This design was run with modified .lib files in place of the original ASAP7 PDK's. Gate delays, capacitances and power were changed (see the excerpt below), so these are not the results of the original ASAP7. The PDK's .lef, .gds and wire RC files are unchanged.

## config.mk

```make
export PLATFORM = asap7
export DESIGN_NAME = sequence_store
export DESIGN_NICKNAME = d
export VERILOG_FILES = /design/src/rtl/sequence_store.sv
export SDC_FILE = /design/constraint.sdc
export NUM_CORES = 1
export LEC_CHECK = 0
export ABC_AREA = 1
export BC_NLDM_LIB_FILES = /design/modified/asap7sc7p5t_AO_RVT_FF_nldm_211120.lib /design/modified/asap7sc7p5t_INVBUF_RVT_FF_nldm_220122.lib /design/modified/asap7sc7p5t_OA_RVT_FF_nldm_211120.lib /design/modified/asap7sc7p5t_SIMPLE_RVT_FF_nldm_211120.lib /design/modified/asap7sc7p5t_SEQ_RVT_FF_nldm_220123.lib
export BUFFER_PORTS_ARGS = -buffer_cell BUFx4_ASAP7_75t_R
export CORE_ASPECT_RATIO = 1.25
export CORE_MARGIN = 2
export CORE_UTILIZATION = 40
export CORNER = BC
export DETAILED_ROUTE_END_ITERATION = 16
export SLEW_MARGIN = 20
export SYNTH_ARGS = -nofsm -noshare
export SYNTH_HDL_FRONTEND = slang
export SYNTH_SLANG_ARGS = --single-unit
export TNS_END_PERCENT = 10
```

## constraint.sdc

```tcl
# times in ps, capacitances in fF
create_clock -name clk -period 270 [get_ports clk]
set_clock_uncertainty 20 [all_clocks]
set_input_delay 54 -clock clk [delete_from_list [all_inputs] [get_ports clk]]
set_output_delay 54 -clock clk [all_outputs]
set_load 2 [all_outputs]
```

## src/rtl/sequence_store.sv

```systemverilog
// Simon Says pattern memory: grows one symbol per round, replays it for the
// display sequencer and checks player input against it.
module sequence_store #(
  parameter int WIDTH = 2,
  parameter int DEPTH = 16,
  parameter int LW    = $clog2(DEPTH + 1)
) (
  input  logic             clk,
  input  logic             rst_n,
  input  logic             clear,
  input  logic             append,
  input  logic [WIDTH-1:0] append_data,
  input  logic             rd_start,
  input  logic             rd_next,
  input  logic             chk_valid,
  input  logic [WIDTH-1:0] chk_data,
  output logic [WIDTH-1:0] rd_data,
  output logic             rd_valid,
  output logic             rd_last,
  output logic             chk_ok,
  output logic             chk_err,
  output logic [LW-1:0]    length,
  output logic             full,
  output logic             overflow
);

  localparam int AW = $clog2(DEPTH);

  logic [WIDTH-1:0] mem [DEPTH];
  logic [LW-1:0]    ptr;
  logic             active;
  logic [WIDTH-1:0] cur;
  logic             is_last;
  logic             match;
  logic             wr_en;
  logic             step;

  assign cur      = mem[ptr[AW-1:0]];
  assign full     = (length == LW'(DEPTH));
  assign is_last  = (ptr == length - LW'(1));
  assign match    = (chk_data == cur);
  assign wr_en    = append && !clear && !full;
  assign step     = active && (chk_valid || rd_next);
  assign rd_valid = active;
  assign rd_last  = active && is_last;
  assign rd_data  = active ? cur : '0;

  // Storage is intentionally left unreset; length qualifies every read.
  always_ff @(posedge clk) begin
    if (wr_en) mem[length[AW-1:0]] <= append_data;
  end

  always_ff @(posedge clk or negedge rst_n) begin
    if (!rst_n) begin
      length   <= '0;
      ptr      <= '0;
      active   <= 1'b0;
      chk_ok   <= 1'b0;
      chk_err  <= 1'b0;
      overflow <= 1'b0;
    end else if (clear) begin
      length   <= '0;
      ptr      <= '0;
      active   <= 1'b0;
      chk_ok   <= 1'b0;
      chk_err  <= 1'b0;
      overflow <= 1'b0;
    end else begin
      if (append) begin
        if (!full) length <= length + LW'(1);
        else       overflow <= 1'b1;
      end
      chk_ok  <= chk_valid && active && match;
      chk_err <= chk_valid && !(active && match);
      if (rd_start) begin
        ptr    <= '0;
        active <= (length != '0);
      end else if (step) begin
        // A wrong symbol ends the pass just like reaching the end.
        if (is_last || (chk_valid && !match)) begin
          ptr    <= '0;
          active <= 1'b0;
        end else begin
          ptr <= ptr + LW'(1);
        end
      end
    end
  end

endmodule
```

## asap7_excerpts/config.mk

```make
# Excerpt of asap7/config.mk
# A value set with ?= is a default, which the design's own settings replace.
export DONT_USE_CELLS          = *x1p*_ASAP7* *xp*_ASAP7*
export DONT_USE_CELLS          += SDF* ICG*
export MIN_ROUTING_LAYER       ?= M2
export MIN_CLK_ROUTING_LAYER   ?= M4
export MAX_ROUTING_LAYER       ?= M7
```

## asap7_excerpts/tech.lef

```lef
# Excerpt of asap7/lef/asap7_tech_1x_201209.lef
LAYER M2
  TYPE ROUTING ;
  DIRECTION HORIZONTAL ;
  WIDTH 0.018 ;
  PITCH 0.045 0.036 ;
END M2
LAYER M3
  TYPE ROUTING ;
  DIRECTION VERTICAL ;
  PITCH 0.036 ;
  WIDTH 0.018 ;
END M3
LAYER M4
  TYPE ROUTING ;
  DIRECTION HORIZONTAL ;
  PITCH 0.048 ;
  WIDTH 0.024 ;
END M4
LAYER M5
  TYPE ROUTING ;
  DIRECTION VERTICAL ;
  PITCH 0.048 ;
  WIDTH 0.024 ;
END M5
LAYER M6
  TYPE ROUTING ;
  DIRECTION HORIZONTAL ;
  PITCH 0.064 ;
  WIDTH 0.032 ;
END M6
LAYER M7
  TYPE ROUTING ;
  DIRECTION VERTICAL ;
  PITCH 0.064 ;
  WIDTH 0.032 ;
  TYPE ROUTING ;
  DIRECTION VERTICAL ;
END M7
# Excerpt of asap7/lef/asap7sc7p5t_28_R_1x_220121a.lef
SITE asap7sc7p5t
  CLASS CORE ;
  SIZE 0.054 BY 0.270 ;
END asap7sc7p5t
```

## asap7_excerpts/setRC.tcl

```tcl
# Excerpt of asap7/setRC.tcl
# kohm/um and fF/um, for estimates until the routed wires are extracted.
set_layer_rc -layer M2 -resistance 4.62311E-02 -capacitance 1.84542E-01
set_layer_rc -layer M3 -resistance 3.63251E-02 -capacitance 1.53955E-01
set_layer_rc -layer M4 -resistance 2.03083E-02 -capacitance 1.89434E-01
set_layer_rc -layer M5 -resistance 1.93005E-02 -capacitance 1.71593E-01
set_layer_rc -layer M6 -resistance 1.18619E-02 -capacitance 1.76146E-01
set_layer_rc -layer M7 -resistance 1.25311E-02 -capacitance 1.47030E-01
set_wire_rc -signal -resistance 3.23151E-02 -capacitance 1.73323E-01
set_wire_rc -clock -resistance 5.13971E-02 -capacitance 1.44549E-01
```

## asap7_excerpts/modified/cells.lib

```liberty
/* Modified .lib (not the original ASAP7 values) */
/* Excerpt of the modified library that the flow read. Cells: for some kinds of gate, the type with
   the most instances after synthesis of run 1. Some cells of the worst setup path after layout of
   run 1 are included. Some of that path's arcs have their delay table, with only the index points
   near the path's slews and loads. The other tables are samples, cut to their first index points.
   Units and nominal conditions, the same in each file, are given once. Everything else is left out.
   */
/* /design/modified/asap7sc7p5t_AO_RVT_FF_nldm_211120.lib (modified) */
library (asap7sc7p5t_AO_RVT_FF_nldm_211120) {
  delay_model : table_lookup;
  capacitive_load_unit (1,ff);
  leakage_power_unit : "1pW";
  time_unit : "1ps";
  voltage_unit : "1V";
  input_threshold_pct_fall : 50;
  input_threshold_pct_rise : 50;
  nom_voltage : 0.77;
  output_threshold_pct_fall : 50;
  output_threshold_pct_rise : 50;
  slew_lower_threshold_pct_fall : 10;
  slew_lower_threshold_pct_rise : 10;
  slew_upper_threshold_pct_fall : 90;
  slew_upper_threshold_pct_rise : 90;
  lu_table_template (delay_template_7x7_x1) {
    variable_1 : input_net_transition;
    variable_2 : total_output_net_capacitance;
  }
  power_lut_template (power_template_7x7_x1) {
    variable_1 : input_transition_time;
    variable_2 : total_output_net_capacitance;
  }
  cell (AO21x1_ASAP7_75t_R) {
    area : 0.08748;
    leakage_power () {
      value : 30.3456;
    }
    pin (Y) {
      direction : output;
      function : "(A1 * A2) + (B)";
      max_capacitance : 46.08;
      internal_power () {
        related_pin : "B";
        when : "(!A1 * !A2)";
        rise_power (power_template_7x7_x1) {
          index_1 ("5, 10, 20");
          index_2 ("0.72, 1.44");
          values ( \
            "0.120826, 0.12651", \
            "0.115025, 0.119702", \
            "0.111628, 0.115867" \
          );
        }
      }
    }
    pin (A1) {
      direction : input;
      capacitance : 0.508407;
      rise_capacitance : 0.508407;
      fall_capacitance : 0.50151;
    }
    pin (A2) {
      direction : input;
      capacitance : 0.520022;
      rise_capacitance : 0.520022;
      fall_capacitance : 0.519881;
    }
    pin (B) {
      direction : input;
      capacitance : 0.52026;
      rise_capacitance : 0.513991;
      fall_capacitance : 0.52026;
    }
  }
  cell (AOI21x1_ASAP7_75t_R) {
    area : 0.11664;
    pin (Y) {
      direction : output;
      function : "(!A1 * !B) + (!A2 * !B)";
      max_capacitance : 23.04;
      timing () {
        related_pin : "A1";
        timing_sense : negative_unate;
        timing_type : combinational;
        cell_fall (delay_template_7x7_x1) {
          index_1 ("10, 20, 40");
          index_2 ("0.72, 1.44");
          values ( \
            "9.38208, 11.2834", \
            "11.7064, 14.2462", \
            "14.6367, 17.9771" \
          );
        }
      }
    }
    pin (A1) {
      direction : input;
      capacitance : 1.01663;
      rise_capacitance : 1.00309;
      fall_capacitance : 1.01663;
    }
    pin (A2) {
      direction : input;
      capacitance : 0.893611;
      rise_capacitance : 0.892849;
      fall_capacitance : 0.893611;
    }
    pin (B) {
      direction : input;
      capacitance : 1.01813;
      rise_capacitance : 1.01813;
      fall_capacitance : 1.01609;
    }
  }
}
/* /design/modified/asap7sc7p5t_INVBUF_RVT_FF_nldm_220122.lib (modified) */
library (asap7sc7p5t_INVBUF_RVT_FF_nldm_211120) {
  lu_table_template (delay_template_7x7_x1) {
    variable_1 : input_net_transition;
    variable_2 : total_output_net_capacitance;
  }
  cell (BUFx12f_ASAP7_75t_R) {
    area : 0.26244;
    pin (Y) {
      direction : output;
      function : "A";
      max_capacitance : 368.64;
      timing () {
        related_pin : "A";
        timing_sense : positive_unate;
        timing_type : combinational;
        cell_rise (delay_template_7x7_x1) {
          index_1 ("10, 20, 40");
          index_2 ("5.76, 11.52");
          values ( \
            "20.3339, 23.1725", \
            "24.1408, 27.0122", \
            "29.3581, 32.2772" \
          );
        }
      }
    }
    pin (A) {
      direction : input;
      capacitance : 2.05538;
      rise_capacitance : 2.05538;
      fall_capacitance : 2.05156;
    }
  }
  cell (BUFx2_ASAP7_75t_R) {
    area : 0.0729;
    leakage_power () {
      value : 35.6612;
    }
    pin (Y) {
      direction : output;
      function : "A";
      max_capacitance : 92.16;
    }
    pin (A) {
      direction : input;
      capacitance : 0.455863;
      rise_capacitance : 0.455863;
      fall_capacitance : 0.455598;
    }
  }
  cell (BUFx6f_ASAP7_75t_R) {
    area : 0.1458;
    pin (Y) {
      direction : output;
      function : "A";
      max_capacitance : 184.32;
      timing () {
        related_pin : "A";
        timing_sense : positive_unate;
        timing_type : combinational;
        cell_fall (delay_template_7x7_x1) {
          index_1 ("10, 20");
          index_2 ("2.88, 5.76, 11.52");
          values ( \
            "20.4486, 22.9257, 27.1499", \
            "25.1541, 27.6696, 31.8164" \
          );
        }
      }
    }
    pin (A) {
      direction : input;
      capacitance : 1.0532;
      rise_capacitance : 1.0532;
      fall_capacitance : 1.0504;
    }
  }
  cell (INVx1_ASAP7_75t_R) {
    area : 0.04374;
    leakage_power () {
      value : 19.2436;
    }
    pin (Y) {
      direction : output;
      function : "!A";
      max_capacitance : 46.08;
    }
    pin (A) {
      direction : input;
      capacitance : 0.752088;
      rise_capacitance : 0.752046;
      fall_capacitance : 0.752088;
    }
  }
  cell (INVx5_ASAP7_75t_R) {
    area : 0.10206;
    pin (Y) {
      direction : output;
      function : "!A";
      max_capacitance : 184.32;
      timing () {
        related_pin : "A";
        timing_sense : negative_unate;
        timing_type : combinational;
        cell_rise (delay_template_7x7_x1) {
          index_1 ("40, 80");
          index_2 ("5.76, 11.52");
          values ( \
            "24.9675, 34.8217", \
            "33.4392, 46.8146" \
          );
        }
      }
    }
    pin (A) {
      direction : input;
      capacitance : 3.55126;
      rise_capacitance : 3.55126;
      fall_capacitance : 3.54434;
    }
  }
}
/* /design/modified/asap7sc7p5t_OA_RVT_FF_nldm_211120.lib (modified) */
library (asap7sc7p5t_OA_RVT_FF_nldm_211120) {
  lu_table_template (delay_template_7x7_x1) {
    variable_1 : input_net_transition;
    variable_2 : total_output_net_capacitance;
  }
  cell (OAI21x1_ASAP7_75t_R) {
    area : 0.11664;
    leakage_power () {
      value : 49.4503;
    }
    pin (Y) {
      direction : output;
      function : "(!A1 * !A2) + (!B)";
      max_capacitance : 46.08;
      timing () {
        related_pin : "A2";
        timing_sense : negative_unate;
        timing_type : combinational;
        cell_rise (delay_template_7x7_x1) {
          index_1 ("10, 20, 40");
          index_2 ("0.72, 1.44, 2.88");
          values ( \
            "9.23679, 11.2366, 15.1322", \
            "11.1534, 13.4377, 17.6492", \
            "13.9331, 16.7225, 21.6022" \
          );
        }
      }
    }
    pin (A1) {
      direction : input;
      capacitance : 1.04094;
      rise_capacitance : 1.04094;
      fall_capacitance : 1.02893;
    }
    pin (A2) {
      direction : input;
      capacitance : 0.906293;
      rise_capacitance : 0.905192;
      fall_capacitance : 0.906293;
    }
    pin (B) {
      direction : input;
      capacitance : 1.15827;
      rise_capacitance : 1.15775;
      fall_capacitance : 1.15827;
    }
  }
}
/* /design/modified/asap7sc7p5t_SIMPLE_RVT_FF_nldm_211120.lib (modified) */
library (asap7sc7p5t_SIMPLE_RVT_FF_nldm_250407) {
  lu_table_template (delay_template_7x7) {
    variable_1 : input_net_transition;
    variable_2 : total_output_net_capacitance;
  }
  power_lut_template (power_template_7x7) {
    variable_1 : input_transition_time;
    variable_2 : total_output_net_capacitance;
  }
  cell (AND3x1_ASAP7_75t_R) {
    area : 0.08748;
    cell_leakage_power : 45.7824;
    leakage_power () {
      value : 45.7824;
    }
    pin (Y) {
      direction : output;
      function : "(A * B * C)";
      max_capacitance : 46.08;
      timing () {
        related_pin : "A";
        timing_sense : positive_unate;
        timing_type : combinational;
        cell_rise (delay_template_7x7) {
          index_1 ("5, 10");
          index_2 ("0.72, 1.44");
          values ( \
            "15.7137, 18.2676", \
            "16.9664, 19.5061" \
          );
        }
      }
    }
    pin (A) {
      direction : input;
      capacitance : 0.58799;
      rise_capacitance : 0.58718;
      fall_capacitance : 0.58799;
    }
    pin (B) {
      direction : input;
      capacitance : 0.551202;
      rise_capacitance : 0.551202;
      fall_capacitance : 0.541148;
    }
    pin (C) {
      direction : input;
      capacitance : 0.580875;
      rise_capacitance : 0.580875;
      fall_capacitance : 0.57013;
    }
  }
  cell (NAND2x1_ASAP7_75t_R) {
    area : 0.08748;
    cell_leakage_power : 49.6555;
    leakage_power () {
      value : 49.6555;
    }
    pin (Y) {
      direction : output;
      function : "(!A) + (!B)";
      max_capacitance : 46.08;
      timing () {
        related_pin : "A";
        timing_sense : negative_unate;
        timing_type : combinational;
        cell_rise (delay_template_7x7) {
          index_1 ("5, 10");
          index_2 ("0.72, 1.44");
          values ( \
            "12.4079, 15.6115", \
            "15.0304, 18.2531" \
          );
        }
      }
    }
    pin (A) {
      direction : input;
      capacitance : 0.992662;
      rise_capacitance : 0.992662;
      fall_capacitance : 0.961685;
    }
    pin (B) {
      direction : input;
      capacitance : 0.994106;
      rise_capacitance : 0.992625;
      fall_capacitance : 0.994106;
    }
  }
  cell (NOR2x1_ASAP7_75t_R) {
    area : 0.08748;
    cell_leakage_power : 29.3587;
    leakage_power () {
      value : 29.3587;
    }
    pin (Y) {
      direction : output;
      function : "(!A * !B)";
      max_capacitance : 46.08;
      timing () {
        related_pin : "B";
        timing_sense : negative_unate;
        timing_type : combinational;
        cell_fall (delay_template_7x7) {
          index_1 ("10, 20");
          index_2 ("0.72, 1.44, 2.88");
          values ( \
            "6.88093, 8.80015, 12.2018", \
            "8.54598, 11.0837, 15.142" \
          );
        }
      }
      internal_power () {
        related_pin : "B";
        rise_power (power_template_7x7) {
          index_1 ("5, 10");
          index_2 ("0.72, 1.44, 2.88");
          values ( \
            "0.524499, 0.536621, 0.546369", \
            "0.511023, 0.521075, 0.534322" \
          );
        }
      }
    }
    pin (A) {
      direction : input;
      capacitance : 1.20928;
      rise_capacitance : 1.16855;
      fall_capacitance : 1.20928;
    }
    pin (B) {
      direction : input;
      capacitance : 1.22565;
      rise_capacitance : 1.22565;
      fall_capacitance : 1.22348;
    }
  }
  cell (OR3x1_ASAP7_75t_R) {
    area : 0.08748;
    cell_leakage_power : 29.8507;
    leakage_power () {
      value : 29.8507;
    }
    pin (Y) {
      direction : output;
      function : "(A) + (B) + (C)";
      max_capacitance : 46.08;
      timing () {
        related_pin : "A";
        timing_sense : positive_unate;
        timing_type : combinational;
        cell_rise (delay_template_7x7) {
          index_1 ("5, 10, 20");
          index_2 ("0.72, 1.44, 2.88");
          values ( \
            "15.178, 18.3405, 24.268", \
            "17.3161, 20.4826, 26.4216", \
            "20.2367, 23.4487, 29.469" \
          );
        }
      }
    }
    pin (A) {
      direction : input;
      capacitance : 0.660232;
      rise_capacitance : 0.660232;
      fall_capacitance : 0.658992;
    }
    pin (B) {
      direction : input;
      capacitance : 0.619319;
      rise_capacitance : 0.607475;
      fall_capacitance : 0.619319;
    }
    pin (C) {
      direction : input;
      capacitance : 0.652731;
      rise_capacitance : 0.639495;
      fall_capacitance : 0.652731;
    }
  }
  cell (TIEHIx1_ASAP7_75t_R) {
    area : 0.04374;
    cell_leakage_power : 0.56215;
    leakage_power () {
      value : 0.56215;
    }
    pin (H) {
      direction : output;
      function : "1";
    }
  }
  cell (XOR2x2_ASAP7_75t_R) {
    area : 0.16038;
    cell_leakage_power : 116.713;
    leakage_power () {
      value : 116.713;
    }
    pin (Y) {
      direction : output;
      function : "(A * !B) + (!A * B)";
      max_capacitance : 92.16;
      timing () {
        related_pin : "A";
        timing_sense : non_unate;
        timing_type : combinational;
        cell_rise (delay_template_7x7) {
          index_1 ("5, 10, 20");
          index_2 ("1.44, 2.88");
          values ( \
            "33.3287, 37.0587", \
            "35.4458, 39.1818", \
            "39.1277, 42.8668" \
          );
        }
      }
    }
    pin (A) {
      direction : input;
      capacitance : 1.17507;
      rise_capacitance : 1.08409;
      fall_capacitance : 1.17507;
    }
    pin (B) {
      direction : input;
      capacitance : 1.27645;
      rise_capacitance : 1.27645;
      fall_capacitance : 1.26874;
    }
  }
}
/* /design/modified/asap7sc7p5t_SEQ_RVT_FF_nldm_220123.lib (modified) */
library (asap7sc7p5t_SEQ_RVT_FF_nldm_220123) {
  lu_table_template (delay_template_7x7) {
    variable_1 : input_net_transition;
    variable_2 : total_output_net_capacitance;
  }
  power_lut_template (passive_power_template_7x1) {
    variable_1 : input_transition_time;
  }
  cell (DFFASRHQNx1_ASAP7_75t_R) {
    area : 0.37908;
    pin (QN) {
      direction : output;
      function : "IQN";
      max_capacitance : 46.08;
      timing () {
        related_pin : "CLK";
        timing_sense : non_unate;
        timing_type : rising_edge;
        cell_fall (delay_template_7x7) {
          index_1 ("20, 40");
          index_2 ("2.88, 5.76, 11.52");
          values ( \
            "56.209, 66.803, 83.8888", \
            "60.7604, 71.3629, 88.4591" \
          );
        }
      }
    }
    pin (CLK) {
      direction : input;
      capacitance : 0.583656;
      rise_capacitance : 0.583656;
      fall_capacitance : 0.583431;
    }
    pin (D) {
      direction : input;
      capacitance : 0.723178;
      rise_capacitance : 0.723178;
      fall_capacitance : 0.719793;
    }
    pin (RESETN) {
      direction : input;
      capacitance : 0.931374;
      rise_capacitance : 0.931374;
      fall_capacitance : 0.928351;
    }
    pin (SETN) {
      direction : input;
      capacitance : 1.35077;
      rise_capacitance : 1.34805;
      fall_capacitance : 1.35077;
    }
    ff (IQN,IQNN) {
      clear : "!SETN";
      clocked_on : "CLK";
      next_state : "!D";
      preset : "!RESETN";
    }
  }
  cell (DFFHQNx1_ASAP7_75t_R) {
    area : 0.2916;
    leakage_power () {
      value : 75.349;
    }
    pin (QN) {
      direction : output;
      function : "IQN";
      max_capacitance : 46.08;
    }
    pin (CLK) {
      direction : input;
      capacitance : 0.605532;
      rise_capacitance : 0.600241;
      fall_capacitance : 0.605532;
      internal_power () {
        when : "(!D * !QN)";
        fall_power (passive_power_template_7x1) {
          index_1 ("5, 10");
          values ( \
            "0.649645, 0.644401" \
          );
        }
      }
    }
    pin (D) {
      direction : input;
      capacitance : 0.720766;
      rise_capacitance : 0.720766;
      fall_capacitance : 0.718337;
    }
    ff (IQN,IQNN) {
      clocked_on : "CLK";
      next_state : "!D";
    }
  }
}
```

Results with the modified .lib:
# After elaboration in Yosys (flattened, before gate mapping)
# Memories as Yosys holds them, arrays and structs flattened.
# Index checks and enable logic that the tools add are counted.
[word_totals]
register_bits = 14
elab_cells = 56
rom_bits = 0
output_inout_bits = 13
mem_count = 1
latch_bits = 0
mem_bits_rw = 32
in_bits = 11
[classes]
add_sub_neg = 3
mux = 19
div_mod_pow = 0
bitwise_logic = 0
multipliers = 0
order_cmp = 0
n_reduce_logical = 23
eq_ne = 4
shifts = 0
[mem_list]
columns = ["memory", "words", "width", "rd", "rd_clocked_by_memory_dff", "wr", "line", "rtl"]
rows = [
  ["mem", 16, 2, 1, 0, 1, "29", "logic [WIDTH-1:0] mem [DEPTH];"],
]
[ops]
columns = ["op", "count"]
rows = [
  ["two-way mux 5 bit", 7],
  ["two-way mux 1 bit", 11],
  ["adder 5 x 1 -> 5 bit, second input constant", 2],
  ["logical AND 1 bit", 9],
  ["AND reduction 2 bit", 3],
  ["nonzero test 3 bit", 2],
  ["== test 5 bit", 1],
  ["== test 5 bit, second input constant", 1],
  ["nonzero test 5 bit", 1],
  ["subtractor 5 x 1 -> 5 bit, second input constant", 1],
  ["zero test 1 bit", 4],
  ["nonzero test 2 bit", 2],
  ["== test 2 bit", 1],
  ["logical OR 1 bit", 2],
  ["two-way mux 2 bit", 1],
  ["!= test 2 bit, second input constant", 1],
]

# Logic depth before layout (Yosys ltp)
# Gate-level depths: netlist of run 1.
# An unclocked memory read counts as a cell.
[logic_depth]
depth_word = 9
depth_mapped = 11
depth_no_buf = 10

# Worst setup path before layout of run 1
# Ideal clock, no wire load.
[synth_path]
kind = "reg-to-reg"
start = "reg ptr[0]"
end = "reg active (netlist: rd_valid)"
arrival_time_ps = 258.9
synth_period_minus_slack_ps = 296.0
required_time_ps = 232.9
setup_time_ps = 17.1
path_stages_with_launch = 12
path_slack_ps = -26.0
n_path_buf = 1
path_cell_list = "DFFASRHQNx1 INVx5 BUFx12f NOR2x1 OAI21x1 AOI21x1 OAI21x1 AND3x2 NOR2x2 OAI21x1 AOI21x1 OAI21x1"
[synth_between]
elab_chain_len = 7
word_cells_on_any_way = 8
[synth_lines]
columns = ["item", "line", "rtl"]
rows = [
  ["start, declared", "30", "logic [LW-1:0] ptr;"],
  ["start signal, assigned", "84", "ptr <= ptr + LW'(1);"],
  ["memory read (16 x 2 bit)", "-", ""],
  ["== test 2 bit", "41", "assign match = (chk_data == cur);"],
  ["zero test 1 bit", "80", "if (is_last || (chk_valid && !match)) begin"],
  ["logical AND 1 bit", "80", ""],
  ["logical OR 1 bit *", "80", ""],
  ["nonzero test 3 bit (no line) *", "-", ""],
  ["AND reduction 2 bit (no line) *", "-", ""],
  ["end signal, assigned", "77", "active <= (length != '0);"],
  ["end, declared", "31", "logic active;"],
]
# Every way passes the cells marked *; elsewhere a longest branch is shown, timed or not.
# A chain may end at the register's enable or synchronous reset.

# Worst setup path after layout of run 1
[layout_path]
start = "reg ptr[0]"
end = "out rd_data[0]"
[layout_between]
elab_chain_len = 2
[layout_lines]
columns = ["item", "line", "rtl"]
rows = [
  ["memory read (16 x 2 bit)", "-", ""],
  ["two-way mux 2 bit", "46", "assign rd_data = active ? cur : '0;"],
  ["end, declared", "17", "output logic [WIDTH-1:0] rd_data,"],
]
# Every way passes these cells.

# Use of the excerpt's cells after synthesis of run 1
[synth_cells_by_type]
columns = ["lib_cell", "count", "area_um2"]
rows = [
  ["NOR2x1", 82, 7.173],
  ["AO21x1", 38, 3.324],
  ["DFFHQNx1", 32, 9.331],
  ["AND3x1", 31, 2.712],
  ["OAI21x1", 23, 2.683],
  ["INVx1", 23, 1.006],
  ["DFFASRHQNx1", 14, 5.307],
  ["AOI21x1", 14, 1.633],
  ["BUFx2", 10, 0.729],
  ["XOR2x2", 9, 1.443],
  ["BUFx12f", 3, 0.787],
  ["NAND2x1", 2, 0.175],
  ["INVx5", 1, 0.102],
  ["OR3x1", 1, 0.087],
  ["TIEHIx1", 1, 0.044],
  ["types not in the excerpt (11)", 25, 2.552],
  ["total", 309, 39.089],
]

# Slew, load and delay along the final worst setup path of run 1
# Loads are pin plus wire capacitance. Wire resistance can move a delay away from a plain table lookup.
[layout_path_start]
kind = "reg-to-output"
launch_clk_at_ps = 70.0
[layout_arcs]
columns = ["lib_cell", "pins", "edges", "wire_delay_in_ps", "in_slew_ps", "fanout", "load_cap_fF", "arc_delay_ps", "t_out_ps"]
rows = [
  ["DFFASRHQNx1", "CLK to QN", "rise to fall", 0.0, 35.5, 3, 6.98, 73.6, 143.6],
  ["INVx5", "A to Y", "fall to rise", 0.8, 52.9, 3, 6.70, 29.3, 173.6],
  ["BUFx12f", "A to Y", "rise to rise", 0.4, 36.8, 7, 8.88, 29.4, 203.4],
  ["NOR2x1", "B to Y", "rise to fall", 2.3, 17.0, 1, 1.02, 9.0, 214.7],
  ["OAI21x1", "A2 to Y", "fall to rise", 0.1, 13.3, 1, 1.03, 10.8, 225.5],
  ["AOI21x1", "A1 to Y", "rise to fall", 0.0, 13.7, 1, 0.98, 11.0, 236.6],
  ["OAI21x1", "A2 to Y", "fall to rise", 0.1, 20.2, 2, 2.20, 15.6, 252.2],
  ["AOI21x1", "A1 to Y", "rise to fall", 0.3, 21.3, 1, 1.26, 13.8, 266.4],
  ["BUFx6f", "A to Y", "fall to fall", 0.1, 16.4, 1, 2.19, 22.8, 289.3],
]
[layout_capture]
arrival_time_ps = 289.6
required_time_ps = 196.0
path_slack_ps = -93.6

Results with the modified .lib:
==> results of run 1 <==
-- critical path: stages (launching register included) --
cell         delay [ps]
DFFASRHQNx1          74
INVx5                29
BUFx12f              29
NOR2x1                9
OAI21x1              11
AOI21x1              11
OAI21x1              16
AOI21x1              14
BUFx6f               23
-- sequential cells by signal (all words and copies together), names as in the netlist --
register / flops
mem: 32
length: 5
ptr: 5
chk_err: 1
chk_ok: 1
overflow: 1
rd_valid: 1
-- logic make-up after synthesis --
| logic type | Yosys count | share of synthesized area, % |
|---|---|---|
| XOR/XNOR | 10 | 4.14 |
| other | 1 | 0.112 |
| flip-flops | 46 | 37.4 |
| AND/OR/NAND/NOR | 128 | 29.2 |
| buffers and inverters | 44 | 8.09 |
| AO/OA/AOI/OAI | 80 | 21.0 |
-- cell usage after synthesis --
cell type    number  area [um^2]
AND2x2            8        0.700
AND3x1           31         2.71
AND3x2            1        0.102
AO21x1           38         3.32
AO22x1            2        0.262
AO32x1            1        0.117
AOI21x1          14         1.63
BUFx12f           3        0.787
BUFx2            10        0.729
BUFx3             4        0.350
DFFASRHQNx1      14         5.31
DFFHQNx1         32         9.33
INVx1            23         1.01
INVx2             2        0.117
INVx3             1       0.0729
INVx5             1        0.102
NAND2x1           2        0.175
NOR2x1           82         7.17
NOR2x2            2        0.292
NOR3x1            1        0.160
OA21x2            2        0.204
OAI21x1          23         2.68
OR3x1             1       0.0875
TIEHIx1           1       0.0437
XOR2x1            1        0.175
XOR2x2            9         1.44
-- layout make-up --
type	instances	area, um^2
clock buffers	6	0.831
clock inverters	2	0.204
fillers	503	46.0
inverters	27	1.43
multi-input cells	218	21.5
flip-flops and latches	46	14.6
well taps	80	2.33
tie cells	14	0.612
repair buffers	62	6.95
-- power by group through the flow --
stage | Combinational (uW) | Clock (uW) | Sequential, uW
after global routing | 191 | 160 | 251
after global placement | 161 | 0 | 257
final | 181 | 151 | 250
after floorplan | 142 | 0 | 254
after detailed placement | 162 | 0 | 257
after CTS | 180 | 153 | 250
-- timing repair --
item	CTS	global route
hold buffers	3	0
endpoints found under the setup margin	18	32
resized for setup	30	11
hold endpoints to repair	15	0
cloned	2	0
pin swaps	12	3
setup buffers	7	0
-- per-layer routing --
metal	routed length, um	GRT usage (%)	vias to the layer above
M7	0	0	-
M2	308	10.5	1492
M4	40	1.38	19
M3	420	11.0	80
M1	-	-	1114
M6	0	0	0
M5	16	1.29	0
-- metrics by stage --
stage | hold WS, ps | worst slack [ps] | utilization, %
after CTS | 0.871 | -92.0 | 51.0
after global placement | 36.3 | -23.0 | 47.6
after global routing | 0.0681 | -104 | 51.3
after detailed placement | 36.3 | -23.6 | 47.6
after floorplan | 15.4 | -26.0 | -
final | 1.04 | -93.6 | 51.3
-- worst min-delay path by stage --
stage / from / end / slack (ps)
after floorplan: rst_n / chk_err / 15
after global placement: mem[5][0] / mem[5][0] / 36
after detailed placement: mem[15][0] / mem[15][0] / 36
after CTS: clear / rd_valid / 0.9
after global routing: append / overflow / 0.07
final: clear / rd_valid / 1
==> metrics, run 1 <==
dpl cell area 45.0 um^2; Switching Fraction 39.5%; design area 48.5 um^2; I/O Buffers 23; Longest Clk Path Bufs 2; synth warn 1; Startpoint Class register; I/O pin total 24; post-route insts no fill 455; Die Width 12.8 um; setup ws final -93.6 ps; Cell Int Power 352 uW; worst-path maximum fanout 7; failing checks negative setup slack; Cell Rows 40; Synth cell types 26; FF-to-FF path depth 13; Final Cycle Share 135%; Hold Crit Class primary input to register; core area 94.5 um^2; # setup viols final 15; placed cell count 435; initial DRC count 70; largest net degree at the start of global routing 17; worst reg-to-reg setup slack -69 ps; Power Density 12000 nW/um^2; commonest non-fill, non-tap cells in the layout NOR2x1 (82), AO21x1 (38), DFFHQNx1 (32), BUFx3 (26); CTS tree done; Peak VDD IR 4.51 mV; crit path to rd_data[0]; most common library cell in the layout ignoring fill and taps NOR2x1; Worst setup startpoint ptr[0]; Crit Path Class register to output port; vias in the first global route 2524; Power, Total 582 uW; drt drc 0; Flop pwr share 43.0%; Clk network pwr share 26.0%; Final #Nets 385; reg2reg start ptr[0]; Total GRT Usage 5.04%; Worst Max-Slew Pin Slew 82.5 ps; share of cells above drive strength 1 28.8%; Fin Setup TNS -875 ps; sequential element share of the synthesized area 37.4%; Post-Synthesis Cells 309; Hold Crit Depth 3; worst-skew pair later-pin latency 71 ps; post-detail-place hpwl 591 um; Die Y 15.1 um; Routed Wire Length 786 um; DR pass1 iterations 2; RSZ-0062 raised after global routing true; Leak Pwr 0.0161 uW; worst relative slew slack 74.2%; WL/cell 1.73 um; DR vias 2705; Root Buffer BUFx4; Syn Area/Cell 0.127 um^2; Synth-to-Final Area Change 24.0%; Die Area 193 um^2; CP required 196 ps; first-pass GRT wire length 1260 um; Fmax 2750 MHz; depth of the CTS H-tree 2; total grt overflow 0; ANT nets after route 0; outcome finished with violations; GP Congestion 0.556; Diodes inserted 0; data arrival time of the critical path 290 ps; CTS buffer count 5; Max Slew Vio Count 0; Critical R2R Capture ptr[1]; Yosys reg bits 46; clock slew at reported path FFs 35 ps; hold violation total from the final report 0; CTS Sinks 46; Netlist Area Pre-Place 39.1 um^2; via density per instance 5.95; sw power 230 uW; Combinational Power Share 31.0%; Max Cap Viol 0; Final Critical Period 364 ps; Initial Util 41.4%; CP Capture Type output port
No activity file was read; power rests on OpenSTA's default activity.
==> run 2, diff against run 1 <==
BUFFER_PORTS_ARGS = -buffer_cell BUFx2_ASAP7_75t_R   (was -buffer_cell BUFx4_ASAP7_75t_R)
CELL_PAD_IN_SITES_DETAIL_PLACEMENT = 1   (was unset)
CELL_PAD_IN_SITES_GLOBAL_PLACEMENT = 2   (was unset)
CORE_UTILIZATION = 36   (was 40)
PLACE_DENSITY_LB_ADDON = 0.1   (was unset)
SLEW_MARGIN = 10   (was 20)
Results with the modified .lib:
==> run 2 against run 1 <==
Effect of this change:
- the flow still finishes with violations (negative setup slack)
- clock-buffer cell count unchanged
- routed wire length increased by 11%
- hold slack improved by 4.9 ps
- clock power decreased by 12%
- core utilization decreased by 5.5 points
- critical path depth decreased by 1
- cell count increased by 0.22%
- global-route usage increased by 0.18 points
- combinational power about the same
- first-iteration DRC count decreased by 31%
- via count decreased by 0.41%
- non-clock buffer count decreased by 3
- critical path type unchanged
- largest cell class unchanged
- largest power group unchanged
- highest routed layer unchanged
==> metrics, run 2 (synthesis gave the netlist of run 1 again) <==
worst relative slew slack 73.8% (was 74.2%); Largest register FFs 32 (unchanged); CP Capture Type output port (unchanged); critical path's top delay family flip-flops (was buffers and inverters); design area 48.0 um^2 (was 48.5 um^2); # setup viols final 15 (unchanged); first-pass GRT wire length 1410 um (was 1260 um); M2 Track Usage GR 11.2% (was 10.5%); Routed Wire Length 871 um (was 786 um); Startpoint Class register (unchanged); outcome finished with violations (unchanged); Power, Total 561 uW (was 582 uW); commonest non-fill, non-tap cells in the layout NOR2x1 (82), AO21x1 (38), DFFHQNx1 (32), AND3x1 (29), OAI21x1 (23) (was NOR2x1 (82), AO21x1 (38), DFFHQNx1 (32), BUFx3 (26)); Peak VDD IR 3.88 mV (was 4.51 mV); largest net degree at the start of global routing 17 (unchanged); CP required 196 ps (about the same); Final Critical Period 359 ps (was 364 ps); share of cells above drive strength 1 26.6% (was 28.8%); vias in the first global route 2664 (was 2524); Worst Max-Slew Pin Slew 83.7 ps (was 82.5 ps); I/O pin total 24 (unchanged); Crit path depth 7 (was 8); worst-skew pair later-pin latency 70 ps (was 71 ps); Longest Clk Path Bufs 2 (unchanged); DR WL M4 31 um (was 40 um); total grt overflow 0 (unchanged); clock slew at reported path FFs 34 ps (was 35 ps); RSZ-0062 raised after global routing true (unchanged); Fmax 2780 MHz (was 2750 MHz); Max Slew Vio Count 0 (unchanged); GP Congestion 0.544 (was 0.556); FF-to-FF path depth 12 (was 13); Initial Util 37.3% (was 41.4%); failing checks negative setup slack (unchanged); CTS Sinks 46 (unchanged); post-detail-place hpwl 677 um (was 591 um); most common library cell in the layout ignoring fill and taps NOR2x1 (unchanged); Crit Path Class register to output port (unchanged); Worst setup startpoint ptr[0] (unchanged); WL/cell 1.91 um (was 1.73 um); depth of the CTS H-tree 2 (unchanged); Critical R2R Capture rd_valid (was ptr[1]); reg2reg start ptr[0] (unchanged); crit path to rd_last (was rd_data[0]); ANT nets after route 0 (unchanged); worst reg-to-reg setup slack -54 ps (was -69 ps); Cell Rows 42 (was 40); Diodes inserted 0 (unchanged); data arrival time of the critical path 285 ps (was 290 ps); Final #Nets 382 (was 385); Power Density 11700 nW/um^2 (was 12000 nW/um^2); most crowded layer after global routing M3 (unchanged); DR pass1 iterations 2 (unchanged); core area 105 um^2 (was 94.5 um^2); placed cell count 438 (was 435); worst-path maximum fanout 9 (was 7); via density per instance 5.91 (was 5.95); Max Cap Viol 0 (unchanged); Total GRT Usage 5.21% (was 5.04%); setup ws final -89.4 ps (was -93.6 ps); Die Area 208 um^2 (was 193 um^2); Routed M2 length 360 um (was 308 um); Crit-path slowest cell DFFASRHQNx1 (unchanged); DR vias 2694 (was 2705); initial DRC count 48 (was 70); CTS tree done (unchanged); M4 global-route usage 1.30% (was 1.38%); Leak Pwr 0.0160 uW (was 0.0161 uW); buffers and inverters on the worst path 2 (was 3); Die Y 15.7 um (was 15.1 um); CTS buffer count 5 (unchanged); Final Cycle Share 133% (was 135%); Die Width 13.3 um (was 12.8 um); filler instances 696 (was 503); M3 Track Usage GR 11.3% (was 11.0%); largest stage delay on the critical path 73 ps (was 74 ps); dpl cell area 44.7 um^2 (was 45.0 um^2); Synth-to-Final Area Change 22.7% (was 24.0%); critical path, cell by cell BUFx12f -> XOR2x1 -> OAI21x1 -> NOR2x1 -> AND2x2 -> AND3x1 -> BUFx2 (was INVx5 -> BUFx12f -> NOR2x1 -> OAI21x1 -> AOI21x1 -> OAI21x1 -> AOI21x1 -> BUFx6f); M3 wire len 461 um (was 420 um); hold violation total from the final report 0 (unchanged); post-route insts no fill 456 (was 455); Root Buffer BUFx4 (unchanged); Hold Crit Class primary input to register (unchanged); drt drc 0 (unchanged); I/O Buffers 23 (unchanged)
[run 2: final cells by class]
class | count | area (um^2) | area share (%)
multi-input combinational | 218 | 21.5 | 44.8
sequential | 46 | 14.6 | 30.5
timing repair buffer | 59 | 6.42 | 13.4
tap | 84 | 2.45 | 5.11
inverter | 27 | 1.56 | 3.25
clock buffer | 6 | 0.627 | 1.31
tie | 14 | 0.612 | 1.28
clock inverter | 2 | 0.175 | 0.365
[run 2: layer usage]
layer | vias to the layer above | part of all wire [%]
M1 | 1107 | -
M2 | 1511 | 41
M3 | 58 | 53
M4 | 18 | 3.6
M5 | 0 | 2.0
M6 | 0 | 0
M7 | - | 0
[run 2: what timing repair did]
item,CTS,global route
gates cloned,1,0
pin swaps,14,3
hold buffers,4,0
hold endpoints to repair,17,0
resized for setup,40,10
endpoints found under the setup margin,18,16
setup buffers,5,0
[run 2: worst min-delay path by stage]
stage,start,to,slack (ps),cells past startpoint
3_3_place_gp,mem[11][0],mem[11][0],37,2
2_1_floorplan,rst_n,chk_err,15,0
3_5_place_dp,mem[11][0],mem[11][0],37,2
4_1_cts,chk_valid,chk_ok,4,3
6_report,chk_valid,chk_ok,6,3
5_1_grt,chk_valid,chk_ok,4,3
[run 2: report_power, final]
part | switching (uW) | total [uW] | internal [uW]
Clock | 99.8 | 133 | 32.9
Combinational | 104 | 178 | 73.7
Sequential | 22.0 | 251 | 229
Total | 226 | 561 | 335
[run 2: stage by stage]
| stage | setup slack, ps | hold WS [ps] | utilization (%) | setup TNS (ps) |
|---|---|---|---|---|
| after global placement | -21.9 | 36.7 | 42.6 | -160 |
| after global routing | -100 | 3.68 | 45.8 | -871 |
| after floorplan | -26.0 | 15.4 | - | -152 |
| after CTS | -90.7 | 4.40 | 45.4 | -724 |
| final | -89.4 | 5.98 | 45.8 | -716 |
| after detailed placement | -25.8 | 36.9 | 42.6 | -193 |
[run 2: tightest hold or removal path: stages]
cell	delay, ps
BUFx2	16
BUFx2	26
AND3x1	15
==> run 3, diff against run 2 <==
REMOVE_ABC_BUFFERS = 1   (was unset)
Results with the modified .lib:
==> run 3 against run 2 <==
Effect of this change:
- the flow still finishes with violations (negative setup slack)
- cell count rose by 1.3%
- clock-buffer cell count rose by 1
- flip-flop and latch count did not move
- power rose by 1.6%
- critical endpoint unchanged
- largest cell class unchanged
- largest power group unchanged
- highest routed layer unchanged
==> metrics, run 3 (synthesis gave the netlist of run 1 again) <==
Worst Max-Slew Pin Slew 82.0 ps (was 83.7 ps); Worst setup startpoint ptr[0] (unchanged); initial DRC count 30 (was 48); Die Y 15.7 um (unchanged); clock slew at reported path FFs 32 ps (was 34 ps); worst-skew pair later-pin latency 68 ps (was 70 ps); register area 14.6 um^2 (unchanged); Hold Crit Class primary input to register (unchanged); Crit path depth 7 (unchanged); total grt overflow 0 (unchanged); Total GRT Usage 5.15% (was 5.21%); I/O pin total 24 (unchanged); Root Buffer BUFx4 (unchanged); Power, Total 570 uW (was 561 uW); data arrival time of the critical path 286 ps (was 285 ps); vias in the first global route 2677 (was 2664); DR vias 2711 (was 2694); commonest non-fill, non-tap cells in the layout NOR2x1 (82), AO21x1 (38), DFFHQNx1 (32), BUFx3 (27), OAI21x1 (23) (was NOR2x1 (82), AO21x1 (38), DFFHQNx1 (32), AND3x1 (29), OAI21x1 (23)); critical path, cell by cell BUFx12f -> XOR2x1 -> OAI21x1 -> NOR2x1 -> AND2x2 -> AND3x1 -> BUFx2 (unchanged); Routed M2 length 354 um (was 360 um); Crit-path slowest cell DFFASRHQNx1 (unchanged); hold violation total from the final report 0 (unchanged); most common library cell in the layout ignoring fill and taps NOR2x1 (unchanged); CP required 196 ps (about the same); CP Capture Type output port (unchanged); first-pass GRT wire length 1380 um (was 1410 um); Die Area 208 um^2 (unchanged); Critical R2R Capture rd_valid (unchanged); reg2reg start ptr[0] (unchanged); Synth-to-Final Area Change 24.0% (was 22.7%); Routed Wire Length 852 um (was 871 um); buffers and inverters on the worst path 2 (unchanged); Max Cap Viol 0 (unchanged); Leak Pwr 0.0162 uW (was 0.0160 uW); CTS buffer count 5 (unchanged); setup ws final -90.4 ps (was -89.4 ps); Hold Path Origin clear (was chk_valid); Initial Util 37.3% (unchanged); Final Critical Period 360 ps (was 359 ps); failing checks negative setup slack (unchanged); largest stage delay on the critical path 73 ps (about the same); # setup viols final 14 (was 15); GP Congestion 0.543 (was 0.544); Peak VDD IR 4.00 mV (was 3.88 mV); Crit Path Class register to output port (unchanged); DR WL M4 43 um (was 31 um); WL/cell 1.84 um (was 1.91 um); outcome finished with violations (unchanged); Fmax 2780 MHz (about the same); Final #Nets 388 (was 382); multi-input logic area 21.6 um^2 (was 21.5 um^2); Longest Clk Path Bufs 2 (unchanged); Power Density 11800 nW/um^2 (was 11700 nW/um^2); ANT nets after route 0 (unchanged); worst relative slew slack 74.4% (was 73.8%); filler instances 680 (was 696); M3 wire len 438 um (was 461 um); Largest register FFs 32 (unchanged); worst reg-to-reg setup slack -52 ps (was -54 ps); largest net degree at the start of global routing 17 (unchanged); crit path to rd_last (unchanged); Startpoint Class register (unchanged); FF-to-FF path depth 12 (unchanged); RSZ-0062 raised after global routing true (unchanged); Diodes inserted 0 (unchanged); Final Cycle Share 133% (about the same); share of cells above drive strength 1 29.9% (was 26.6%); core area 105 um^2 (unchanged); CTS Sinks 46 (unchanged); dpl ws -22.5 ps (was -25.8 ps); depth of the CTS H-tree 2 (unchanged); I/O Buffers 23 (unchanged); drt drc 0 (unchanged); post-detail-place hpwl 665 um (was 677 um); Max Slew Vio Count 0 (unchanged); CTS tree done (unchanged); via density per instance 5.87 (was 5.91); worst-path maximum fanout 10 (was 9); critical path's top delay family flip-flops (unchanged); Cell Rows 42 (unchanged); DR pass1 iterations 2 (unchanged); Die Width 13.3 um (unchanged)
-- run 3: changes by cell type in the layout (fill, tap and decap cells not counted), moves of 2 or more --
cell and change:
INVx4 -2, INVx2 +2, AND3x2 +7, BUFx3 +7, AND3x1 -7, BUFx12f -2
-- run 3: how the worst min path moves through the flow --
stage / slack (ps) / cells after the start / end
floorplan: 15 / 0 / chk_err
global route: 0.7 / 3 / rd_valid
CTS: 1 / 3 / rd_valid
finish: 3 / 3 / rd_valid
detailed placement: 37 / 2 / mem[15][0]
global placement: 37 / 2 / mem[5][0]
-- run 3: cell type report --
type                       count  share of cell area (%)
clock buffer                   7                    1.96
clock inverter                 1                   0.120
inverter                      27                    3.16
multi-input combinational    218                    44.5
sequential                    46                    30.2
tap                           84                    5.05
tie                           14                    1.26
timing repair buffer          65                    13.7
-- run 3: per-stage QoR --
| step | cell area, um^2 | setup TNS [ps] | instances | hold WS [ps] | utilization (%) |
|---|---|---|---|---|---|
| after floorplan | 37.8 | -1056 | 305 | 15.4 | - |
| after global placement | 45.1 | -174 | 444 | 37.0 | 43.1 |
| after detailed placement | 45.1 | -201 | 444 | 37.1 | 43.1 |
| after CTS | 48.1 | -743 | 462 | 1.02 | 46.0 |
| after global routing | 48.5 | -924 | 462 | 0.710 | 46.3 |
| final | 48.5 | -741 | 462 | 2.85 | 46.3 |
-- run 3: worst reg2reg max path: stages, from the launching register on --
cell,delay [ps]
DFFASRHQNx1,73
INVx5,29
BUFx12f,29
NOR2x1,11
OAI21x1,11
AOI21x1,12
OAI21x1,16
BUFx3,26
AND3x1,19
NOR2x1,11
OAI21x1,11
AOI21x1,26
OAI21x1,15
-- run 3: repair_timing --
item,CTS,global route
pin swaps,14,6
endpoints found under the setup margin,24,29
gates cloned,1,0
hold endpoints to repair,17,0
gates resized for setup,41,12
setup buffers,5,0
hold buffers,4,0
-- run 3: layer usage --
metal / global-route usage, % / part of all wire (%)
M7: 0 / 0
M6: 0 / 0
M5: 1.37 / 1.9
M4: 1.28 / 5.0
M3: 11.0 / 51
M2: 11.2 / 42
-- run 3: report_power, final --
part	leakage, uW	internal (uW)	switching [uW]
combinational	0.0130	75.3	103
sequential	0.00281	229	21.3
clock	0.000349	48.0	93.6
